$ cat config.mk
export PLATFORM = ihp-sg13g2
export DESIGN_NAME = legv8_execute_unit
export DESIGN_NICKNAME = d
export VERILOG_FILES = /design/src/rtl/legv8_pkg.sv /design/src/rtl/legv8_seq_multiplier.sv /design/src/rtl/legv8_execute_unit.sv
export SDC_FILE = /design/constraint.sdc
export NUM_CORES = 1
export LEC_CHECK = 0
export BUFFER_PORTS_ARGS = -buffer_cell sg13g2_buf_2
export CORE_AREA = 30 30 418 228
export DETAILED_ROUTE_END_ITERATION = 7
export DIE_AREA = 0 0 448 258
export PLACE_DENSITY_LB_ADDON = 0.2
export SLEW_MARGIN = 20
export SYNTH_ARGS = -nofsm -noshare
export SYNTH_HDL_FRONTEND = slang
export SYNTH_SLANG_ARGS = --single-unit
$ cat constraint.sdc
create_clock -name clk -period 5.5 [get_ports clk]
set_clock_uncertainty 0.1 [all_clocks]
set_input_delay 0.55 -clock clk [delete_from_list [all_inputs] [get_ports clk]]
set_output_delay 0.55 -clock clk [all_outputs]
set_load 0.02 [all_outputs]
$ cat src/rtl/legv8_pkg.sv
// Shared LEGv8 execute-unit definitions: opcode encodings, the zero-register index and FSM states.
package legv8_pkg;

  localparam logic [2:0] OP_ADD  = 3'b000;
  localparam logic [2:0] OP_SUB  = 3'b001;
  localparam logic [2:0] OP_AND  = 3'b010;
  localparam logic [2:0] OP_ORR  = 3'b011;
  localparam logic [2:0] OP_MOVB = 3'b100;
  localparam logic [2:0] OP_MUL  = 3'b101;

  localparam int XZR_INDEX = 31;

  typedef enum logic {
    ST_IDLE = 1'b0,
    ST_MUL  = 1'b1
  } state_t;

endpackage

$ cat src/rtl/legv8_seq_multiplier.sv
// Shift-add multiplier, one multiplier bit per cycle; o_done/o_product are valid on the final iteration.
module legv8_seq_multiplier #(
  parameter int DATA_WIDTH = 64
) (
  input  logic                  clk,
  input  logic                  reset,
  input  logic                  i_start,
  input  logic [DATA_WIDTH-1:0] i_multiplicand,
  input  logic [DATA_WIDTH-1:0] i_multiplier,
  output logic                  o_done,
  output logic [DATA_WIDTH-1:0] o_product
);

  localparam int CNT_W = (DATA_WIDTH > 1) ? $clog2(DATA_WIDTH) : 1;
  localparam logic [CNT_W-1:0] LAST = CNT_W'(DATA_WIDTH - 1);

  logic                  r_busy;
  logic [CNT_W-1:0]      r_cnt;
  logic [DATA_WIDTH-1:0] r_mcand;
  logic [DATA_WIDTH-1:0] r_mplier;
  logic [DATA_WIDTH-1:0] r_acc;

  // Product after this cycle's iteration; exposed so the last step needs no extra cycle.
  assign o_product = r_acc + (r_mplier[0] ? r_mcand : '0);
  assign o_done    = r_busy && (r_cnt == LAST);

  always_ff @(posedge clk) begin
    if (reset) begin
      r_busy <= 1'b0;
      r_cnt  <= '0;
    end else if (i_start) begin
      r_busy <= 1'b1;
      r_cnt  <= '0;
    end else if (r_busy) begin
      if (r_cnt == LAST) begin
        r_busy <= 1'b0;
        r_cnt  <= '0;
      end else begin
        r_cnt <= r_cnt + 1'b1;
      end
    end
  end

  always_ff @(posedge clk) begin
    if (i_start) begin
      r_mcand  <= i_multiplicand;
      r_mplier <= i_multiplier;
      r_acc    <= '0;
    end else if (r_busy) begin
      r_acc    <= o_product;
      r_mcand  <= r_mcand << 1;
      r_mplier <= r_mplier >> 1;
    end
  end

endmodule

$ cat src/rtl/legv8_execute_unit.sv
// LEGv8 execute stage: single-cycle ALU, optional sequential MUL, registered write-back outputs.
// Define LEGV8_EXEC_MUL_EN to build the multiplier; otherwise opcode 101 is illegal.
module legv8_execute_unit
  import legv8_pkg::*;
#(
  parameter int DATA_WIDTH = 64,
  parameter int ADDR_WIDTH = 5
) (
  input  logic                  clk,
  input  logic                  reset,
  input  logic                  in_valid,
  output logic                  in_ready,
  input  logic [2:0]            opcode,
  input  logic [DATA_WIDTH-1:0] operand_a,
  input  logic [DATA_WIDTH-1:0] operand_b,
  input  logic [ADDR_WIDTH-1:0] dest_reg,
  output logic [DATA_WIDTH-1:0] data,
  output logic [ADDR_WIDTH-1:0] write_reg_address,
  output logic                  reg_write,
  output logic                  zero_flag,
  output logic                  illegal_op
);

  localparam logic [ADDR_WIDTH-1:0] XZR_ADDR = ADDR_WIDTH'(XZR_INDEX);

  state_t                r_state;
  state_t                w_state_next;
  logic                  w_accept;
  logic                  w_legal;
  logic                  w_is_mul;
  logic [DATA_WIDTH-1:0] w_alu_res;

  logic [DATA_WIDTH-1:0] r_data;
  logic [ADDR_WIDTH-1:0] r_waddr;
  logic                  r_reg_write;
  logic                  r_zero;
  logic                  r_illegal;

  assign in_ready = (r_state == ST_IDLE);
  assign w_accept = in_valid && in_ready;

  always_comb begin
    w_legal   = 1'b1;
    w_is_mul  = 1'b0;
    w_alu_res = '0;
    case (opcode)
      OP_ADD:  w_alu_res = operand_a + operand_b;
      OP_SUB:  w_alu_res = operand_a - operand_b;
      OP_AND:  w_alu_res = operand_a & operand_b;
      OP_ORR:  w_alu_res = operand_a | operand_b;
      OP_MOVB: w_alu_res = operand_b;
`ifdef LEGV8_EXEC_MUL_EN
      OP_MUL:  w_is_mul  = 1'b1;
`endif
      default: w_legal   = 1'b0;
    endcase
  end

`ifdef LEGV8_EXEC_MUL_EN
  logic                  w_mul_done;
  logic [DATA_WIDTH-1:0] w_mul_product;
  logic [ADDR_WIDTH-1:0] r_mul_dest;

  legv8_seq_multiplier #(
    .DATA_WIDTH(DATA_WIDTH)
  ) u_mul (
    .clk            (clk),
    .reset          (reset),
    .i_start        (w_accept && w_is_mul),
    .i_multiplicand (operand_a),
    .i_multiplier   (operand_b),
    .o_done         (w_mul_done),
    .o_product      (w_mul_product)
  );

  always_ff @(posedge clk) begin
    if (w_accept && w_is_mul) r_mul_dest <= dest_reg;
  end

  always_comb begin
    w_state_next = r_state;
    case (r_state)
      ST_IDLE: if (w_accept && w_is_mul) w_state_next = ST_MUL;
      ST_MUL:  if (w_mul_done)           w_state_next = ST_IDLE;
      default:                           w_state_next = ST_IDLE;
    endcase
  end
`else
  always_comb begin
    w_state_next = ST_IDLE;
  end
`endif

  always_ff @(posedge clk) begin
    if (reset) r_state <= ST_IDLE;
    else       r_state <= w_state_next;
  end

  always_ff @(posedge clk) begin
    if (reset) begin
      r_data      <= '0;
      r_waddr     <= '0;
      r_reg_write <= 1'b0;
      r_zero      <= 1'b0;
      r_illegal   <= 1'b0;
    end else begin
      r_reg_write <= 1'b0;
      r_illegal   <= 1'b0;
      if (w_accept && !w_is_mul) begin
        if (w_legal) begin
          r_data      <= w_alu_res;
          r_zero      <= (w_alu_res == '0);
          r_waddr     <= dest_reg;
          r_reg_write <= (dest_reg != XZR_ADDR);
        end else begin
          r_data    <= '0;
          r_zero    <= 1'b1;
          r_illegal <= 1'b1;
        end
      end
`ifdef LEGV8_EXEC_MUL_EN
      // Accept and completion never coincide: MUL state blocks new requests.
      if (w_mul_done) begin
        r_data      <= w_mul_product;
        r_zero      <= (w_mul_product == '0);
        r_waddr     <= r_mul_dest;
        r_reg_write <= (r_mul_dest != XZR_ADDR);
      end
`endif
    end
  end

  assign data              = r_data;
  assign write_reg_address = r_waddr;
  assign reg_write         = r_reg_write;
  assign zero_flag         = r_zero;
  assign illegal_op        = r_illegal;

endmodule

Word level (Yosys, flattened, before mapping)
Cells that the tools add are included.
Word-level totals
  bits in registers: 72
  logic and storage cells: 27
Operators by class
  equality and inequality tests: 5
  bitwise logic cells: 4
  add/sub/neg operators: 2
  mux-type cells: 5
  reduce and logical (&&, ||, !) cells: 6
Operator list (count)
  $pmux 64 s5: 1
  $add 64x64->64: 1
  $and 64x64->64: 1
  $logic_not 64->1: 1
  $mux 64: 1
  $or 64x64->64: 1
  $sub 64x64->64: 1
  $eq 3x2->1 const B: 2
  $ne 5x5->1 const B: 1
  $reduce_or 5->1: 1
  $eq 3x1->1 const B: 1
  $eq 3x3->1 const B: 1
  $logic_not 3->1: 1
  $mux 1: 3
  $reduce_or 3->1: 1
  $not 1->1: 2
  $reduce_and 2->1: 1
  $reduce_or 2->1: 1

Longest topological paths before layout
Gate-level depths: netlist of run 1.
  depth in word-level cells: 5
  gate-level depth with buffers: 33

Worst setup path after synthesis of run 1
No wires, ideal clock.
  path kind: input to register
  from: input port operand_b[0]
  to: register r_zero, in the netlist zero_flag
  buffers on the path: 7
  cell stages on the path: 31
  data required time: 5283 ps
  setup slack: 1243 ps
  arrival time: 4040 ps
  path through: buf_16 -> or4_1 -> buf_4 -> or4_1 -> buf_4 -> o21ai_1 -> nor2_2 -> a221oi_1 -> a21o_1 -> and3_1 -> buf_1 -> nand4_1 -> a21oi_2 -> a221oi_1 -> buf_4 -> a21o_2 -> a221oi_1 -> or2_1 -> buf_2 -> a21o_1 -> nand2_1 -> a21o_1 -> buf_2 -> o21ai_1 -> o21ai_1 -> xnor2_1 -> a21oi_1 -> o21ai_1 -> nor4_1 -> and4_1 -> a21o_1
On the way
  longest elaborated chain between the ends: 4
RTL lines
  from (decl): line legv8_execute_unit.sv:15  | input logic [DATA_WIDTH-1:0] operand_b,
  $sub 64x64->64, or another cell as far along: line legv8_execute_unit.sv:48  | OP_SUB: w_alu_res = operand_a - operand_b;
  $pmux 64 s5 *: line legv8_execute_unit.sv:46  | case (opcode)
  $logic_not 64->1 *: line legv8_execute_unit.sv:112  | r_zero <= (w_alu_res == '0);
  $mux 1 *: line legv8_execute_unit.sv:110  | if (w_legal) begin
  to (signal assigned): line legv8_execute_unit.sv:112
  to (decl): line legv8_execute_unit.sv:36  | logic r_zero;
Mark *: on every way between the ends. The rest lies on a longest branch, timed or not.
A chain may end at the register's enable or synchronous reset.

Final worst setup path of run 1
Same ends and word-level chain as after synthesis.

==> results of run 1 <==
-- sequential cells by signal, indices dropped and copies added (netlist names) --
register and flops:
reg_write 1, data 64, illegal_op 1, zero_flag 1, write_reg_address 5
-- report_power, final --
group	total [mW]	internal, mW	switching (mW)
Sequential	0.765	0.753	0.0120
Combinational	0.900	0.322	0.578
Clock	0.669	0.450	0.216
Total	2.33	1.52	0.806
-- what timing repair did --
item | 4_1_cts | 5_1_grt
setup endpoints to repair | 0 | 1
hold buffers | 0 | 0
setup buffers | 0 | 8
-- critical path, delay by kind of cell --
family,cells,cell delay (ns)
simple gates,13,2.78
buf+inv,3,0.45
xor+xnor,2,0.37
compound gates,6,1.10
-- logic make-up (layout without fill, tap and decap cells) --
family	count (synthesis)	in the layout	synth area share, %
muxes	17	17	1.18
xor gates and xnor gates	188	188	10.4
and+or+nand+nor	1011	1011	33.6
buffers and inverters	418	581	13.3
other	1	73	0.0278
AOI/OAI and AO/OA	718	718	28.0
DFF	72	72	13.5
-- final timing paths --
| path | end | slack, ns | cells past startpoint |
|---|---|---|---|
| worst min register to register | write_reg_address[2] | 0.19 | 2 |
| worst min-delay path | write_reg_address[2] | 0.19 | 2 |
| worst max-delay path | zero_flag | 0.25 | 24 |
| worst max register to register | data[28] | 4.86 | 3 |
-- per-layer routing --
| metal | GRT usage, % | vias to the layer above | routed length (um) |
|---|---|---|---|
| Metal1 | - | 8746 | - |
| Metal2 | 19.5 | 8363 | 38500 |
| Metal3 | 19.5 | 630 | 48800 |
| Metal4 | 0.161 | 38 | 3400 |
| Metal5 | 0.0667 | - | 456 |
-- final cells by class --
| type | instances | area [um2] | share of cell area [%] |
|---|---|---|---|
| tie cells | 73 | 530 | 1.87 |
| clock inverters | 8 | 43.5 | 0.154 |
| clock buffers | 17 | 771 | 2.72 |
| multi-input cells | 1934 | 19100 | 67.5 |
| inverters | 96 | 532 | 1.88 |
| repair buffers | 460 | 3780 | 13.4 |
| flip-flops and latches | 72 | 3530 | 12.5 |
-- stage by stage --
| step | util, % | cells | setup slack (ns) |
|---|---|---|---|
| final | 37.2 | 2660 | 0.254 |
| after CTS | 37.1 | 2652 | 0.228 |
| after floorplan | - | 2497 | 1.24 |
| after global routing | 37.2 | 2660 | 0.000457 |
| after global placement | 36.0 | 2627 | 0.00878 |
| after detailed placement | 36.0 | 2627 | -0.0199 |
-- layout by cell type (no fill, tap or decap), types with 9 or more instances in the layout --
master and n:
o21ai_1 309, nor2_1 299, buf_1 237, nand2_1 221, buf_2 219, a21oi_1 200
xnor2_1 137, nor3_1 114, inv_1 99, nand3_1 86, a221oi_1 79, tiehi 73
dfrbpq_1 72, a21o_1 64, a22oi_1 60, and2_1 51, xor2_1 51, nand2b_1 40
or2_1 36, nand4_1 30, nor4_1 29, nor2b_1 23, mux2_1 17, buf_16 17
and4_1 14, or4_1 13, or3_1 13, and3_1 13, nor4_2 10, nand3b_1 9
==> results by group, run 1 <==
Timing
  – Fin. max-slew vios: 0
  – RSZ-0062 raised after global routing: no
  – Max-fanout violation count: 1
  – Sum of negative setup slack: 0 ns
  – Tmin final: 5.25 ns
  – WHS: 0.194 ns
  – Final Hold Viols: 0
  – Final Setup Violations: 0
  – Tcrit/Tclk final: 95.4%
  – Maximum clock rate: 0.191 GHz
  – Headroom to the max-slew limit: 79.2%
  – Worst Tran Pin Value: 0.521 ns

Global routing
  – First-pass GRT wire length: 131000 um
  – Vias in the first global route: 17700
  – Initial antenna violation count: 0
  – Pin count of the biggest net entering global routing: 17
  – Tot GR Track Use: 9.84%
  – Gr ovfl total: 0

Detailed routing
  – DRT Pass-1 Iters: 5
  – Wirelength per Cell: 34.3 um
  – # DRC: 0
  – 1st-iter DRT viols: 1081
  – Post-Route WL: 91200 um
  – Final ANT Viol Nets: 0
  – Via count: 17800
  – Vias per cell: 6.68

Yosys
  – Post-Synthesis Cells: 2425
  – Top post-synthesis cells by area: dfrbpq_1 14%, o21ai_1 11%, nor2_1 8.3%
  – Yosys cell types: 39
  – Primary FF master, synth: dfrbpq_1
  – Top-count cell post-synth: o21ai_1
  – Seq/Total Area, Yosys: 13.5%
  – Mapped Area: 26100 um2
  – Yosys top cell area share: 13.5%
  – Commonest cells post-synth: 309 x o21ai_1, 299 x nor2_1, 231 x buf_1
  – Avg Synthesized Cell Area: 10.8 um2
  – Post-synth top area cell: dfrbpq_1
  – Synth Register Bits: 72
  – YS warnings: 1

Worst setup path
  – Cells along the critical path: buf_2 -> nor4_2 -> buf_2 -> buf_1 -> nand4_1 -> o21ai_1 -> xor2_1 -> nor2_1 -> nor4_1 -> o21ai_1 -> a21oi_1 -> xor2_1 -> a221oi_1 -> a21o_1 -> or4_1 -> nor4_1 -> nand4_1 -> nor4_1 -> nand4_1 -> nor4_1 -> nand4_1 -> nor4_1 -> and4_1 -> a21o_1
  – Critical Path Source: operand_b[0]
  – Critical-path top delay cell: nand4_1
  – Crit path max fanout: 7
  – Worst setup SP type: primary input
  – Crit end category: flip-flop
  – Critical path's largest stage delay: 0.32 ns
  – CP Class: primary input to flip-flop
  – Worst EP required: 5.51 ns
  – Worst EP arrival: 5.26 ns
  – RR Startpoint: data[28]
  – Cell mode on critical path: nor4_1

Placement
  – Post-DP Area: 27400 um2
  – DP HPWL: 78000 um
  – Routability Congestion: 0.525
  – Port Buf Inserts: 210

Power and ir drop
  – Lkg Pwr: 3070 nW
  – Pwr Total: 2.33 mW
  – Pwr dens: 82.4 nW/um2
  – Max IR drop VDD: 3.69 mV

Clocking
  – CTS root buffer: buf_16
  – CTS buffer count: 17
  – CTS Sinks: 72
  – CTS tree: built
  – Clock latency on the worst-skew pair: 0.22 ns
  – CTS resizes: 0
  – Clock-pin slew on the worst setup and hold paths: 0.02 ns
  – CTS Buffer Depth: 2
  – H-tree levels: 4

Die
  – N_taps: 0
  – Die width: 448 um
  – Area of the core: 76100 um2
  – Io pins: 212
  – Initial core utilization: 34.3%
  – Rows: 52
  – Die Span Y: 258 um
  – Die area: 116000 um2

Layout
  – Area Growth Syn to Fin: 8.35%
  – Share of layout cells above drive strength 1: 10.2%
  – Post-route cell area: 28300 um2
  – Layout Nets: 2793
  – Filler cells: 5226
  – Diodes inserted: 0

Run status
  – Violated checks: max-fanout violations
  – Status: finished, violations left

Hold path
  – Hold Startpoint: write_reg_address[2]
  – Worst hold path type: flip-flop to flip-flop

Run
  – Max-cap violation count: 0
No activity file was read; power rests on OpenSTA's default activity.
==> run 2, diff against run 1 <==
==> constraint.sdc (replaced) <==
create_clock -name clk -period 6.3 [get_ports clk]
set_clock_uncertainty 0.1 [all_clocks]
set_input_delay 0.63 -clock clk [delete_from_list [all_inputs] [get_ports clk]]
set_output_delay 0.63 -clock clk [all_outputs]
set_load 0.02 [all_outputs]
==> results by group, run 2 (synthesis gave the netlist of run 1 again) <==
Run status
  – Status: finished, violations left
  – Violated checks: max-fanout violations

Clocking
  – Post-CTS Hold Fix Bufs: 0 (unchanged)
  – CTS resizes: 0 (unchanged)
  – Setup repair bufs after CTS: 0 (unchanged)
  – Clock latency on the worst-skew pair: 0.23 ns (about the same)
  – CTS Buffer Depth: 2 (unchanged)
  – CTS buffer count: 17 (unchanged)
  – CTS tree: built
  – Clock-pin slew on the worst setup and hold paths: 0.03 ns (about the same)
  – CTS root buffer: buf_16
  – CTS Sinks: 72 (unchanged)
  – H-tree levels: 4 (unchanged)

Global routing
  – Tot GR Track Use: 10.0% (+0.18 points)
  – Vias in the first global route: 17800 (+0.60%)
  – Pin count of the biggest net entering global routing: 17 (unchanged)
  – First-pass GRT wire length: 133000 um (+1.5%)
  – Gr ovfl total: 0 (unchanged)
  – Initial antenna violation count: 0 (unchanged)

Timing
  – RSZ-0062 raised after global routing: no
  – Tmin final: 5.67 ns
  – Sum of negative setup slack: 0 ns (unchanged)
  – Headroom to the max-slew limit: 69.3% (-9.9 points)
  – Maximum clock rate: 0.176 GHz
  – Worst Tran Pin Value: 0.770 ns (+0.249 ns)
  – Tcrit/Tclk final: 90.1%
  – Final Setup Violations: 0 (unchanged)
  – Max-fanout violation count: 1 (unchanged)
  – Fin. max-slew vios: 0 (unchanged)
  – Final Hold Viols: 0 (unchanged)
  – WHS: 0.193 ns (-0.000864 ns)

Layout
  – Largest register FFs: 64 (unchanged)
  – Most frequent cells in the layout: 309 x o21ai_1, 299 x nor2_1, 226 x buf_1, 221 x nand2_1, 213 x buf_2
  – Layout Nets: 2772 (-0.75%)
  – Share of layout cells above drive strength 1: 9.89% (-0.30 points)
  – FF/Latch Area: 3530 um2 (unchanged)
  – Most common cell after layout, fill and taps aside: o21ai_1
  – Final std cells w/o fill: 2639 (-0.79%)
  – Filler cells: 5246 (+0.38%)
  – Util after Layout: 36.9% (-0.28 points)
  – Area Growth Syn to Fin: 7.54%
  – Area of the multi-input gates: 19100 um2 (unchanged)
  – Diodes inserted: 0 (unchanged)

Power and ir drop
  – Pwr dens: 72.6 nW/um2 (-12%)
  – Pwr Total: 2.04 mW (-13%)
  – Max IR drop VDD: 2.86 mV (-23%)
  – Lkg Pwr: 3070 nW (+0.23%)

Worst setup path
  – Worst-case reg-to-reg path depth: 3 (unchanged)
  – Cell mode on critical path: o21ai_1
  – Crit end category: flip-flop
  – Critical-path top delay cell: nor2_1
  – Critical path's largest stage delay: 0.35 ns (+0.03 ns)
  – Worst EP required: 6.32 ns (+0.81 ns)
  – Worst reg2reg path endpoint: data[36]
  – Crit path max fanout: 8 (+1)
  – Worst setup SP type: primary input
  – Worst reg2reg setup slack: 5.47 ns (+0.61 ns)
  – RR Startpoint: data[36]
  – Worst EP arrival: 5.69 ns (+0.43 ns)
  – CP Class: primary input to flip-flop

Run
  – Max-cap violation count: 0 (unchanged)

Detailed routing
  – DRT Pass-1 Iters: 5 (unchanged)
  – Post-Route WL: 92600 um (+1.6%)
  – Vias per cell: 6.71 (+0.47%)
  – Final ANT Viol Nets: 0 (unchanged)
  – 1st-iter DRT viols: 1094 (+1.2%)
  – Wirelength per Cell: 35.1 um (+2.4%)
  – Via count: 17700 (-0.32%)
  – # DRC: 0 (unchanged)

Placement
  – Port Buf Inserts: 210 (unchanged)
  – Routability Congestion: 0.532 (+1.3%)
  – Placed cell count: 2614 (-0.49%)
  – DP HPWL: 79200 um (+1.6%)

Die
  – Die Span Y: 258 um (unchanged)
  – N_taps: 0 (unchanged)
  – Io pins: 212 (unchanged)
  – Die area: 116000 um2 (unchanged)
  – Die width: 448 um (unchanged)
  – Area of the core: 76100 um2 (unchanged)
  – Initial core utilization: 34.3% (unchanged)
  – Rows: 52 (unchanged)

Hold path
  – Hold Path End: write_reg_address[2]
  – Hold Startpoint: write_reg_address[2]
  – Hold Path Depth: 2 (unchanged)
  – Worst hold path type: flip-flop to flip-flop
-- run 2: changes by cell type in the layout (fill, tap and decap cells not counted), sizes merged --
| cell | previous run | this run |
|---|---|---|
| buf | 477 | 456 |
-- run 2: worst max path at each step --
stage	endpoint	slack, ns	depth (start not counted)	start
CTS	zero_flag	0.74	28	opcode[1]
global placement	zero_flag	0.58	26	operand_b[0]
finish	zero_flag	0.63	28	opcode[1]
detailed placement	zero_flag	0.49	28	opcode[1]
global route	zero_flag	0.20	26	operand_b[0]
floorplan	zero_flag	1.96	31	operand_b[0]
-- run 2: layout make-up --
class | instances | share of cell area, %
Clock buffer | 17 | 2.74
Clock inverter | 8 | 0.155
Inverter | 96 | 1.89
Multi-Input combinational cell | 1934 | 68.1
Sequential cell | 72 | 12.6
Tie cell | 73 | 1.89
Timing Repair Buffer | 439 | 12.7
-- run 2: where the power goes --
group / internal (mW) / switching, mW / total (mW)
Clock: 0.393 / 0.191 / 0.586
Sequential: 0.657 / 0.0116 / 0.669
Combinational: 0.277 / 0.508 / 0.785
Total: 1.33 / 0.710 / 2.04
-- run 2: worst max-delay path: cells and delay by family --
kind	cells	cell delay, ns
AO/OA/AOI/OAI	16	2.93
AND/OR/NAND/NOR	8	1.45
buffers and inverters	4	0.68
-- run 2: stage by stage --
stage | setup WS (ns) | area [um2]
floorplan | 1.96 | 26600
global route | 0.204 | 28100
CTS | 0.742 | 28100
detailed placement | 0.486 | 27300
global placement | 0.577 | 27300
finish | 0.627 | 28100
-- run 2: routing by layer --
metal   global-route usage (%)  vias to the layer above  wire [um]
Metal1                       -                     8711          -
Metal2                    19.8                     8356      39100
Metal3                    20.0                      610      50200
Metal4                  0.0146                       43       2900
Metal5                  0.0956                        -        434
==> run 3, diff against run 2 <==
--- a/config.mk
+++ b/config.mk
@@ -5,10 +5,12 @@
 export SDC_FILE = /design/constraint.sdc
 export NUM_CORES = 1
 export LEC_CHECK = 0
+export ABC_AREA = 1
 export BUFFER_PORTS_ARGS = -buffer_cell sg13g2_buf_2
-export CORE_AREA = 30 30 418 228
+export CORE_AREA = 30 30 338 188
 export DETAILED_ROUTE_END_ITERATION = 7
-export DIE_AREA = 0 0 448 258
+export DIE_AREA = 0 0 368 218
+export MAX_ROUTING_LAYER = Metal4
 export PLACE_DENSITY_LB_ADDON = 0.2
 export SLEW_MARGIN = 20
 export SYNTH_ARGS = -nofsm -noshare
==> results by group, run 3 <==
Layout
  – Area of the multi-input gates: 10800 um2 (-44%)
  – Diodes inserted: 0 (unchanged)
  – FF/Latch Area: 3530 um2 (unchanged)
  – Filler cells: 3286 (-37%)
  – Share of layout cells above drive strength 1: 16.8% (+6.9 points)
  – Post-route cell area: 19600 um2 (-30%)
  – Most frequent cells in the layout: 268 x nand2_1, 247 x inv_1, 211 x nor2_1, 210 x buf_2, 160 x a21oi_1
  – Largest register FFs: 64 (unchanged)
  – Most common cell after layout, fill and taps aside: nand2_1
  – Layout Nets: 2036 (-27%)
  – Area Growth Syn to Fin: 19.0%

Timing
  – Fin. max-slew vios: 0 (unchanged)
  – WHS: 0.187 ns (-0.00584 ns)
  – Final Hold Viols: 0 (unchanged)
  – RSZ-0062 raised after global routing: no
  – Headroom to the max-slew limit: 84.7% (+15 points)
  – Worst setup margin: 0.491 ns (-0.135 ns)
  – Final Setup Violations: 0 (unchanged)
  – Sum of negative setup slack: 0 ns (unchanged)
  – Worst Tran Pin Value: 0.384 ns (-0.387 ns)
  – Maximum clock rate: 0.172 GHz (-2.3%)
  – Tcrit/Tclk final: 92.2% (+2.1 points)
  – Tmin final: 5.81 ns (+0.135 ns)
  – Max-fanout violation count: 1 (unchanged)

Detailed routing
  – # DRC: 0 (unchanged)
  – Vias per cell: 5.58 (-17%)
  – 1st-iter DRT viols: 527 (-52%)
  – Post-Route WL: 52500 um (-43%)
  – Via count: 10600 (-40%)
  – Wirelength per Cell: 27.6 um (-21%)
  – Final ANT Viol Nets: 0 (unchanged)
  – DRT Pass-1 Iters: 4 (-1)

Die
  – Die Span Y: 218 um (-16%)
  – N_taps: 0 (unchanged)
  – Area of the core: 47700 um2 (-37%)
  – Rows: 41 (-21%)
  – Initial core utilization: 34.5% (+0.17 points)
  – Io pins: 212 (unchanged)
  – Die area: 80200 um2 (-31%)
  – Die width: 368 um (-18%)

Placement
  – Routability Congestion: 0.639 (+20%)
  – DP HPWL: 45400 um (-43%)
  – Setup WS pre-CTS: 0.351 ns (-0.136 ns)
  – Port Buf Inserts: 210 (unchanged)
  – Post-DP Area: 18700 um2 (-31%)

Worst setup path
  – Worst setup SP type: primary input
  – Crit path max fanout: 5 (-3)
  – Worst EP arrival: 5.82 ns (+0.13 ns)
  – Critical-path top delay cell: nor2_2
  – Critical path's largest stage delay: 0.21 ns (-0.14 ns)
  – Worst reg2reg setup slack: 5.64 ns (+0.17 ns)
  – RR Startpoint: data[12]
  – Cell mode on critical path: nor2_2
  – Crit end category: flip-flop
  – CP Class: primary input to flip-flop
  – Critical Path Source: operand_b[2]
  – Worst EP required: 6.31 ns (about the same)

Yosys
  – Seq/Total Area, Yosys: 21.5% (+8.0 points)
  – Commonest cells post-synth: 268 x nand2_1, 239 x inv_1, 211 x nor2_1
  – Yosys cell types: 35 (-10%)
  – Synth Register Bits: 72 (unchanged)
  – Post-Synthesis Cells: 1578 (-35%)
  – Post-synth top area cell: dfrbpq_1
  – Mapped Area: 16400 um2 (-37%)
  – Avg Synthesized Cell Area: 10.4 um2 (-3.3%)
  – Top post-synthesis cells by area: dfrbpq_1 21%, nand2_1 12%, nor2_1 9.3%
  – Primary FF master, synth: dfrbpq_1
  – Yosys top cell area share: 21.5% (+8.0 points)
  – YS warnings: 1 (unchanged)
  – Top-count cell post-synth: nand2_1

Clocking
  – CTS tree: built
  – Post-CTS Hold Fix Bufs: 0 (unchanged)
  – Clock-pin slew on the worst setup and hold paths: 0.02 ns (about the same)
  – CTS Sinks: 72 (unchanged)
  – Setup repair bufs after CTS: 0 (unchanged)
  – CTS resizes: 0 (unchanged)
  – H-tree levels: 4 (unchanged)
  – CTS buffer count: 17 (unchanged)
  – Clock latency on the worst-skew pair: 0.23 ns (about the same)
  – CTS Buffer Depth: 2 (unchanged)
  – CTS root buffer: buf_16

Global routing
  – First-pass GRT wire length: 76200 um (-43%)
  – Gr ovfl total: 0 (unchanged)
  – Tot GR Track Use: 11.5% (+1.5 points)
  – Initial antenna violation count: 0 (unchanged)
  – Pin count of the biggest net entering global routing: 17 (unchanged)
  – Vias in the first global route: 11000 (-38%)

Run status
  – Status: finished, violations left
  – Violated checks: max-fanout violations

Hold path
  – Hold Startpoint: write_reg_address[1]
  – Worst hold path type: flip-flop to flip-flop

Power and ir drop
  – Max IR drop VDD: 1.81 mV (-36%)
  – Lkg Pwr: 1810 nW (-41%)
  – Pwr dens: 88.8 nW/um2 (+22%)
  – Pwr Total: 1.74 mW (-15%)

Run
  – Max-cap violation count: 0 (unchanged)
==> run 3: cell count changes after synthesis, moves of 47 or more <==
cell | before | now
buf_1 | 231 | 40
o21ai_1 | 309 | 142
inv_1 | 91 | 239
nor2_1 | 299 | 211
nor3_1 | 114 | 30
a221oi_1 | 79 | 16
xnor2_1 | 137 | 74
a21o_1 | 64 | 9
nand2_1 | 221 | 268
==> run 3: worst paths after layout <==
check | endpoint | cells past startpoint
max | zero_flag | 50
min | write_reg_address[1] | 2
max reg2reg | data[12] | 2
min reg2reg | write_reg_address[1] | 2
==> run 3: kinds of logic (layout without fill, tap and decap cells) <==
logic type      Yosys count  after routing  share of synthesized area [%]
buf+inv                 314            567                           12.9
flops                    72             72                           21.5
other cells               1             73                         0.0441
xor+xnor                 88             88                           7.77
simple gates            753            753                           37.5
compound gates          350            350                           20.4
==> run 3: critical path, delay by kind of cell <==
| kind | cells | cell delay (ns) |
|---|---|---|
| simple gates | 42 | 4.69 |
| xor+xnor | 2 | 0.19 |
| compound gates | 1 | 0.05 |
| buf+inv | 5 | 0.28 |
==> run 3: power by group <==
part	switching [mW]	internal [mW]
Clock	0.181	0.393
Combinational	0.316	0.173
Sequential	0.0131	0.659
Total	0.511	1.22
==> run 3: area by class of cell <==
type	count	share of cell area [%]
clock buffer	17	3.94
clock inverter	8	0.223
inverter	259	7.50
multi-input combinational	1191	55.1
sequential	72	18.0
tie	73	2.71
timing repair buffer	283	12.4
==> run 3: metrics by stage <==
stage                     instances  util (%)
final                          1903      41.0
after global routing           1903      41.0
after CTS                      1903      41.0
after detailed placement       1878      39.3
after global placement         1878      39.3
after floorplan                1650         -
==> run 3: per-layer routing <==
layer	vias to the layer above	global-route usage, %	part of all wire (%)	wire length (um)
Metal4	0	0.0157	2.4	1260
Metal3	204	15.1	48	25100
Metal1	5643	-	-	-
Metal2	4777	18.5	50	26100
Metal5	-	-	0	0
